--- src/rtl/trap_ctrl.sv ---
// Registered trap arbiter: picks one interrupt or exception, resolves M/S delegation,
// holds a req/ack request to the CSR unit, then runs a timed flush window.
// Optional: define TRAP_CTRL_CNT_EN to add accepted-trap counters exc_cnt / int_cnt.
module trap_ctrl #(
  parameter int XLEN      = 32,
  parameter int NSRC      = 4,
  parameter int FLUSH_CYC = 2
) (
  input  logic              clk,
  input  logic              rst,
  input  logic [NSRC-1:0]   exc_valid,
  input  logic [NSRC*4-1:0] exc_cause,
  input  logic [NSRC*XLEN-1:0] exc_tval,
  input  logic [XLEN-1:0]   inst_pc,
  input  logic              int_allow,
  input  logic [1:0]        prv_cur,
  input  logic              mstatus_mie,
  input  logic              mstatus_sie,
  input  logic [15:0]       mip,
  input  logic [15:0]       mie,
  input  logic [15:0]       medeleg,
  input  logic [15:0]       mideleg,
  input  logic              trap_ack,
  output logic              trap_req,
  output logic [XLEN-1:0]   trap_cause,
  output logic [XLEN-1:0]   trap_val,
  output logic [XLEN-1:0]   trap_epc,
  output logic [1:0]        trap_prv,
  output logic              flush
`ifdef TRAP_CTRL_CNT_EN
  ,
  output logic [31:0]       exc_cnt,
  output logic [31:0]       int_cnt
`endif
);

  localparam int CW = (FLUSH_CYC > 1) ? $clog2(FLUSH_CYC) : 1;

  localparam logic [1:0] IDLE  = 2'd0;
  localparam logic [1:0] PEND  = 2'd1;
  localparam logic [1:0] FLUSH = 2'd2;

  localparam logic [1:0] PRV_U = 2'd0;
  localparam logic [1:0] PRV_S = 2'd1;
  localparam logic [1:0] PRV_M = 2'd3;

  localparam logic [15:0] INT_MASK = 16'h0AAA;
  localparam logic [15:0] MEI_BIT  = 16'h0800;

  logic [1:0]    state;
  logic [CW-1:0] flush_cnt;

  logic [15:0] int_pend;
  logic [15:0] int_deleg;
  logic [15:0] int_en;
  logic        int_hit;
  logic [3:0]  int_code;

  logic            exc_hit;
  logic [3:0]      exc_code;
  logic [XLEN-1:0] exc_tv;

  logic            cand;
  logic            deleg;
  logic [XLEN-1:0] nxt_cause;
  logic [XLEN-1:0] nxt_val;
  logic [1:0]      nxt_prv;

  // MEI can never be delegated, so its mideleg bit is masked off everywhere.
  always_comb begin
    int_pend  = mip & mie & INT_MASK;
    int_deleg = mideleg & ~MEI_BIT;
    for (int k = 0; k < 16; k++) begin
      if (int_deleg[k])
        int_en[k] = int_pend[k] && (prv_cur != PRV_M) && ((prv_cur == PRV_U) || mstatus_sie);
      else
        int_en[k] = int_pend[k] && ((prv_cur != PRV_M) || mstatus_mie);
    end
  end

  // NOTE: every combinational output gets a default first so no path infers a latch.
  always_comb begin
    int_hit  = int_allow && (|int_en);
    int_code = 4'd0;
    if      (int_en[11]) int_code = 4'd11;
    else if (int_en[3])  int_code = 4'd3;
    else if (int_en[7])  int_code = 4'd7;
    else if (int_en[9])  int_code = 4'd9;
    else if (int_en[1])  int_code = 4'd1;
    else if (int_en[5])  int_code = 4'd5;
  end

  // Scan from the top so the lowest valid index overwrites last and wins.
  always_comb begin
    exc_hit  = 1'b0;
    exc_code = 4'd0;
    exc_tv   = '0;
    for (int i = NSRC - 1; i >= 0; i--) begin
      if (exc_valid[i]) begin
        exc_hit  = 1'b1;
        exc_code = exc_cause[4*i +: 4];
        exc_tv   = exc_tval[XLEN*i +: XLEN];
      end
    end
  end

  always_comb begin
    cand = int_hit || exc_hit;
    if (int_hit) begin
      nxt_cause = {1'b1, {(XLEN-5){1'b0}}, int_code};
      nxt_val   = '0;
      deleg     = int_deleg[int_code];
    end else begin
      nxt_cause = {{(XLEN-4){1'b0}}, exc_code};
      nxt_val   = exc_tv;
      deleg     = medeleg[exc_code];
    end
    nxt_prv = (deleg && (prv_cur <= PRV_S)) ? PRV_S : PRV_M;
  end

  // NOTE: sequential state uses non-blocking assignments so every flop samples pre-edge values.
  always_ff @(posedge clk or posedge rst) begin
    if (rst) begin
      state      <= IDLE;
      flush_cnt  <= '0;
      trap_req   <= 1'b0;
      trap_cause <= '0;
      trap_val   <= '0;
      trap_epc   <= '0;
      trap_prv   <= 2'd0;
      flush      <= 1'b0;
    end else begin
      case (state)
        IDLE: begin
          if (cand) begin
            state      <= PEND;
            trap_req   <= 1'b1;
            trap_cause <= nxt_cause;
            trap_val   <= nxt_val;
            trap_epc   <= inst_pc;
            trap_prv   <= nxt_prv;
          end
        end
        PEND: begin
          if (trap_ack) begin
            state     <= FLUSH;
            trap_req  <= 1'b0;
            flush     <= 1'b1;
            flush_cnt <= CW'(FLUSH_CYC - 1);
          end
        end
        FLUSH: begin
          if (flush_cnt == '0) begin
            state <= IDLE;
            flush <= 1'b0;
          end else begin
            flush_cnt <= flush_cnt - CW'(1);
          end
        end
        default: state <= IDLE;
      endcase
    end
  end

`ifdef TRAP_CTRL_CNT_EN
  // A trap counts as accepted on the ack edge; the cause MSB tells interrupts apart.
  always_ff @(posedge clk or posedge rst) begin
    if (rst) begin
      exc_cnt <= '0;
      int_cnt <= '0;
    end else if (state == PEND && trap_ack) begin
      if (trap_cause[XLEN-1]) int_cnt <= int_cnt + 32'd1;
      else                    exc_cnt <= exc_cnt + 32'd1;
    end
  end
`endif

endmodule

--- config.mk ---
export PLATFORM = asap7
export DESIGN_NAME = trap_ctrl
export DESIGN_NICKNAME = d
export VERILOG_FILES = /design/src/rtl/trap_ctrl.sv
export SDC_FILE = /design/constraint.sdc
export NUM_CORES = 1
export LEC_CHECK = 0
export BUFFER_PORTS_ARGS = -buffer_cell BUFx2_ASAP7_75t_R
export CAP_MARGIN = 20
export CORE_ASPECT_RATIO = 0.7
export CORE_MARGIN = 0.5
export CORE_UTILIZATION = 49
export CORNER = TC
export CTS_CLUSTER_DIAMETER = 40
export DETAILED_ROUTE_END_ITERATION = 10
export GPL_TIMING_DRIVEN = 0
export PLACE_DENSITY = 0.95
export SYNTH_ARGS = -nofsm -noshare
export SYNTH_HDL_FRONTEND = slang
export SYNTH_SLANG_ARGS = --single-unit
--- constraint.sdc ---
# times in ps, capacitances in fF
create_clock -name clk -period 790 [get_ports clk]
set_input_delay 158 -clock clk [delete_from_list [all_inputs] [get_ports clk]]
set_output_delay 158 -clock clk [all_outputs]
set_load 5 [all_outputs]
==> summary.md, run 1 <==
| Metric | Value |
|---|---|
| Status | `finished clean` |
| Share of cells above drive strength 1 | `52.7%` |
| Htree depth | `3` |
| Pin count of the biggest net entering global routing | `32` |
| M3 routed WL | `a little over 900 um` |
| Slew headroom | `between 70% and 80%` |
| ANT nets after route | `0` |
| Area of the multi-input gates | `35.1 um2` |
| Area post-placement | `102 um2` |
| Post-Syn Instances | `573` |
| Warnings, synthesis | `1` |
| Switching Fraction | `43.1%` |
| Antenna fix cells | `0` |
| Top cells by count, synth | `INVx1, DFFASRHQNx1, BUFx2` |
| Logic pwr share | `a little under 60%` |
| Drt first pass iters | `4` |
| Worst setup skew after layout | `roughly 3.8 ps` |
| Endpoint class of the critical path | `flip-flop` |
| Period Utilization, post-route | `57.5%` |
| Register Area | `just under 30 um2` |
| Avg Cell Area, Syn | `between 0.1 and 0.15 um2` |
| Row cnt | `37` |
| Worst setup SP type | `input port` |
| Vias per inst | `between 6 and 7` |
| Clock Power Share | `between 10 and 15%` |
| M4 WL | `331 um` |
| First-pass GRT wire length | `around 3200 um` |
| Async SR Flop Fraction | `100%` |
| Clk pin slew, worst setup/hold paths | `about 25 ps` |
| Final wirelength | `2110 um` |
| Global route overflow | `0` |
| Yosys cell types | `34` |
| P_leak | `around 0.074 uW` |
| Top_reg_cell synth | `DFFASRHQNx1` |
| CTS Sinks | `76` |
| Maximum clock rate | `~2200 MHz` |
| Fin. max-slew vios | `0` |
| DR WL/cell | `between 1.5 and 2 um` |
| Die H | `11.2 um` |
| Final hold violations | `0` |
| Synth Cell Area | `roughly 73 um2` |
| Internal | `399 uW` |
| Port bufs | `296` |
| Sequential fraction of design power | `a little under 30%` |
| Max_cap viols | `0` |
| DP Worst Slack | `~270 ps` |
| Die ar. | `176 um2` |
| Switching pwr | `302 uW` |
| RSZ-0062 raised after global routing | `false` |
| Synth Register Bits | `76` |
| Worst vdd ir | `0.00262 V` |
| Hold Slack | `56.6 ps` |
| Critical path class | `input port to flip-flop` |
| CTS Buffer Depth | `2` |
| Ports | `352` |
| Initial core utilization | `50.4%` |
| Design Area, Final | `104 um2` |
| Post-synthesis sequential area ratio | `39.2%` |
| CP Max Fanout | `10` |
| Global Route Usage Sum | `14.3%` |
| Resized cells post-CTS | `0` |
| Core Area | `146 um2` |
| Worst-skew pair later-pin latency | `~64 ps` |
| Post-DP HPWL | `1730 um` |
| DR iter-0 viols | `196` |
| M2 wire length | `720 um` |
| Clock root buffer | `BUFx4` |
| Final nets | `1235` |
| Setup TNS | `0 ps` |
| Num CTS Buffers | `9` |
| Via count | `7144` |
| Area share of the largest cell type after synthesis | `just under 40%` |
| Vias in the first global route | `just under 7000` |
| Tmin final | `454 ps` |
| Postcts setup bufs | `0` |
| Worst hold path type | `flip-flop to flip-flop` |
| Cts-stage hold buffer count | `0` |
| Critical Path RT | `836 ps` |
| PD cells | `slightly below 7000 mW/mm2` |
| Area contributors post-synth | `DFFASRHQNx1, OA222x2, INVx1, BUFx2, AO22x1` |
| # DRC | `0` |
| Worst Tran Pin Value | `87.9 ps` |
| Fillers | `764` |
| Yosys top cell by area | `DFFASRHQNx1` |
| Cell with the most instances after synthesis | `INVx1` |
| GPL Wtd Cong | `0.573` |
| Chip width | `about 16 um` |
| Worst Slack Setup Final | `336 ps` |
| Critical path arrival | `500 ps` |
| Synthesis-to-layout area growth | `41.6%` |
| CTS tree | `done` |
| Final Setup Violations | `0` |
[worst paths after layout]
| path | depth (start not counted) | startpoint | endpoint | slack [ps] |
|---|---|---|---|---|
| min in group asynchronous | 2 | rst | trap_epc[17] | 108 |
| max | 10 | prv_cur[1] | trap_epc[12] | 336 |
| min | 1 | trap_cause[2] | trap_cause[2] | 57 |
| max in group asynchronous | 4 | rst | trap_prv[1] | 576 |
| max reg2reg | 6 | state[0] | trap_epc[5] | 519 |
| min reg2reg | 1 | trap_cause[2] | trap_cause[2] | 57 |
[worst max-delay path, stage by stage]
cell and delay [ps]:
BUFx2 17, INVx2 12, MAJx2 39, OA211x2 40
OR3x2 47, OA21x2 37, OAI21x1 48, BUFx2 48
OR2x2 26, OA21x2 22
[power by group through the flow]
| stage | Combinational, uW | Clock [uW] | Sequential, uW |
|---|---|---|---|
| 3_3_place_gp | 409 | 0 | 212 |
| 4_1_cts | 416 | 76.2 | 209 |
| 3_5_place_dp | 415 | 0 | 213 |
| 5_1_grt | 432 | 79.7 | 211 |
| 2_1_floorplan | 307 | 0 | 211 |
| 6_report | 417 | 75.7 | 209 |
[sequential cells by signal, summed over array words and instances (netlist names)]
signal	flops
trap_req	1
trap_prv	2
trap_val	32
flush	1
trap_cause	5
flush_cnt	1
state	2
trap_epc	32
[stage by stage]
step	total power, uW	util [%]	instances
after floorplan	518	-	674
after global placement	621	69.7	1044
after detailed placement	627	70.2	1046
after CTS	701	71.4	1061
after global routing	722	71.4	1061
final	701	71.4	1061
[area by class of cell]
cell class	instances	share of cell area, %
clock inverter	4	0.365
timing repair buffer	298	21.4
buffer	65	4.57
inverter	108	4.57
clock buffer	11	1.28
sequential	76	27.7
tie	103	4.33
multi-input combinational	322	33.7
tap	74	2.08
[cell families (layout without fill, tap and decap cells)]
kind of cell    count (synthesis)  count (layout)  synth area share (%)
other cells                     2             103                 0.119
buf+inv                       173             486                  12.9
fa+ha+maj                       1               1                 0.179
simple gates                  132             132                  16.0
flops                          76              76                  39.2
compound gates                189             189                  31.5
[metal layers]
metal  vias up  part of all wire, %  global-route usage [%]
M2        3583                   34                    31.8
M1        2690                    -                       -
M4         181                   16                    6.15
M3         690                   44                    27.8
M6           0                    0                       0
M5           0                  6.2                    4.44
M7           -                    0                       0
[placed cells by master, fill, tap and decap left out, types with 2 or more instances in the layout]
cell type,n
AO21x1,44
NAND2x1,19
OA21x2,40
AO22x1,33
TIELOx1,27
AOI221x1,2
NOR2x1,6
DFFASRHQNx1,76
INVx2,2
OR4x1,8
TIEHIx1,76
AOI21x1,6
AOI22x1,2
OR3x1,10
OA222x2,31
BUFx10,2
AND3x1,38
AO32x1,3
BUFx2,360
INVx1,106
BUFx4,9
BUFx16f,2
OA211x2,14
AO221x1,4
OAI21x1,5
OR2x2,39
AND2x2,9
(Power assumes the default switching activity.)
==> run 2, diff against run 1 <==
ABC_AREA = 1   (was default)
CORE_UTILIZATION = 48   (was 49)
PLACE_DENSITY = 0.91   (was 0.95)
clock period = 470 ps   (was 790 ps; I/O delays follow)
==> summary.md, run 2 <==
| Metric | Value |
|---|---|
| Status | `finished clean` |
| Critical path's most frequent cell | `NOR2x2` |
| Post-synthesis xor/xnor area fraction | `0% (unchanged)` |
| Synthesis-to-layout area growth | `36.7%` |
| Worst setup skew after layout | `4.05 ps (+0.201 ps)` |
| Die ar. | `203 um2 (+16%)` |
| Worst hold path type | `input port to flip-flop` |
| Worst Tran Pin Value | `129 ps (+40.8 ps)` |
| CTS Sinks | `76 (unchanged)` |
| Initial core utilization | `49.4% (-1.0 points)` |
| Clock root buffer | `BUFx4` |
| Post-synthesis sequential area ratio | `34.2% (-5.0 points)` |
| Main combinational cell family by area after synthesis | `compound AO/OA/AOI/OAI gates` |
| Htree depth | `3 (unchanged)` |
| Drt first pass iters | `4 (unchanged)` |
| Global Route Usage Sum | `13.8% (-0.50 points)` |
| Yosys top cell by area | `DFFASRHQNx1` |
| Worst setup SP type | `input port` |
| Post-synthesis simple-gate area fraction | `16.2% (+0.15 points)` |
| # DRC | `0 (unchanged)` |
| Largest regs | `trap_epc (32), trap_val (32), trap_cause (5)` |
| Ports | `352 (unchanged)` |
| Area contributors post-synth | `DFFASRHQNx1, NOR2x1, INVx1, OA21x2, AO21x1` |
| Hold Slack | `34.1 ps (-22.5 ps)` |
| Tmin final | `approximately 400 ps` |
| Warnings, synthesis | `1 (unchanged)` |
| Die H | `12.1 um (+7.4%)` |
| Final wirelength | `2320 um (+9.8%)` |
| Synthesized-area fraction occupied by adder cells | `0% (-0.18 points)` |
| Top_reg_cell synth | `DFFASRHQNx1` |
| Tot Pwr | `1260 uW (+80%)` |
| Vias per inst | `6.36 (-5.6%)` |
| GPL Wtd Cong | `0.573 (about the same)` |
| P_leak | `0.0815 uW (+10%)` |
| Yosys cell types | `29 (-15%)` |
| PD cells | `11000 mW/mm2 (+63%)` |
| Final hold violations | `0 (unchanged)` |
| Commonest non-fill, non-tap cell in the layout | `BUFx2` |
| CTS tree | `done` |
| Via count | `7696 (+7.7%)` |
| Final Setup Violations | `0 (unchanged)` |
| ANT nets after route | `0 (unchanged)` |
| Resized cells post-CTS | `0 (unchanged)` |
| Critical path arrival | `440 ps (-60 ps)` |
| Vias in the first global route | `7345 (+8.6%)` |
| Fillers | `933 (+22%)` |
| Post-DP HPWL | `1940 um (+13%)` |
| CP peak stage delay | `34 ps (-14 ps)` |
| Final nets | `1378 (+12%)` |
| Commonest non-fill, non-tap cells in the layout | `BUFx2, INVx1, NOR2x1, DFFASRHQNx1, TIEHIx1` |
| Post-Syn Instances | `717 (+25%)` |
| Setup TNS | `0 ps (unchanged)` |
| CP Max Fanout | `10 (unchanged)` |
| Antenna fix cells | `0 (unchanged)` |
| Cell with the most instances after synthesis | `INVx1` |
| CTS Buffer Depth | `2 (unchanged)` |
| Period Utilization, post-route | `83.2%` |
| Slowest CP cell | `AOI21x1` |
| Chip width | `16.8 um (+7.6%)` |
| Synth Register Bits | `76 (unchanged)` |
| Synth Cell Area | `84.1 um2 (+15%)` |
| Share of cells above drive strength 1 | `44.9% (-7.8 points)` |
| Crit-path cells | `BUFx2 > NAND2x2 > NOR2x2 > NOR3x1 > AOI21x1 > AOI21x1 > NOR2x1 > INVx2 > NOR2x2 > NOR2x2 > BUFx4f > BUFx3 > AO21x2` |
| Non-filler cells, final | `1211 (+14%)` |
| Avg Cell Area, Syn | `0.117 um2 (-8.4%)` |
| Num CTS Buffers | `9 (unchanged)` |
| Max_cap viols | `0 (unchanged)` |
| Maximum clock rate | `2560 MHz` |
| RSZ-0062 raised after global routing | `false` |
| Cts-stage hold buffer count | `0 (unchanged)` |
| DP Worst Slack | `15.3 ps (-256 ps)` |
| Endpoint class of the critical path | `flip-flop` |
| Pin count of the biggest net entering global routing | `34 (+6.3%)` |
| Critical path class | `input port to flip-flop` |
| Row cnt | `40 (+8.1%)` |
| DR WL/cell | `1.91 um (-3.8%)` |
| DR iter-0 viols | `147 (-25%)` |
| Port bufs | `295 (-0.34%)` |
| Postcts setup bufs | `0 (unchanged)` |
| Clk pin slew, worst setup/hold paths | `28 ps (+3 ps)` |
| Core Area | `170 um2 (+17%)` |
| Critical Path RT | `519 ps (-316 ps)` |
| Fin. max-slew vios | `0 (unchanged)` |
| Compound-Gate Fraction of Synth Area | `33.3% (+1.8 points)` |
| Global route overflow | `0 (unchanged)` |
| First-pass GRT wire length | `3550 um (+12%)` |
| Worst-skew pair later-pin latency | `67 ps (+3 ps)` |
| Placed Instances | `1195 (+14%)` |
| Top cells by count, synth | `INVx1, NOR2x1, DFFASRHQNx1` |
| Worst Slack Setup Final | `79.1 ps (-256 ps)` |
| Async SR Flop Fraction | `100% (unchanged)` |
| Worst vdd ir | `0.00702 V (+170%)` |
| Slew headroom | `59.8% (-13 points)` |
| Area share of the largest cell type after synthesis | `34.2% (-5.0 points)` |
-- run 2: path summary, 6_finish.rpt --
path | start | endpoint | slack, ps | cells after the start
max | prv_cur[0] | trap_epc[5] | 79 | 13
min | trap_ack | state[0] | 34 | 2
max reg2reg | state[1] | trap_epc[5] | 229 | 5
min reg2reg | trap_prv[0] | trap_prv[0] | 56 | 1
max in group asynchronous | rst | trap_epc[21] | 344 | 3
min in group asynchronous | rst | trap_val[11] | 45 | 2
-- run 2: cell type report --
type / instances / area [um2] / area share, %
clock inverters: 7 / 1.14 / 0.988
multi-input cells: 404 / 41.6 / 36.2
well taps: 80 / 2.33 / 2.03
clock buffers: 9 / 0.919 / 0.798
tie cells: 103 / 4.51 / 3.92
plain buffers: 64 / 6.07 / 5.27
flip-flops and latches: 76 / 28.8 / 25.0
inverters: 171 / 7.57 / 6.58
repair buffers: 297 / 22.1 / 19.2
-- run 2: power by group --
part           total, uW  internal (uW)  switching [uW]
combinational        767            330             437
sequential           372            310            62.2
clock                123           43.9            79.5
total               1260            684             578
-- run 2: per-stage QoR --
step,util [%],instance area [um2]
2_1_floorplan,-,88.6
3_3_place_gp,66.0,112
3_5_place_dp,66.4,113
4_1_cts,67.6,115
5_1_grt,67.6,115
6_report,67.6,115
-- run 2: cells by family after synthesis --
family / after synthesis
flip-flops: 76
AND/OR/NAND/NOR: 148
other: 2
AO/OA/AOI/OAI: 256
buffers and inverters: 235
-- run 2: critical path: cells and delay by family --
family / cells / cell delay [ps]
buffers and inverters: 4 / 107
and+or+nand+nor: 6 / 140
AOI/OAI and AO/OA: 3 / 92
-- run 2: routing by layer --
layer | share of wire [%] | wire length, um | track usage [%]
M7 | 0 | 0 | 0
M6 | 0 | 0 | 0
M5 | 5.6 | 131 | 4.57
M4 | 17 | 393 | 7.63
M3 | 44 | 1020 | 25.9
M2 | 33 | 775 | 30.0
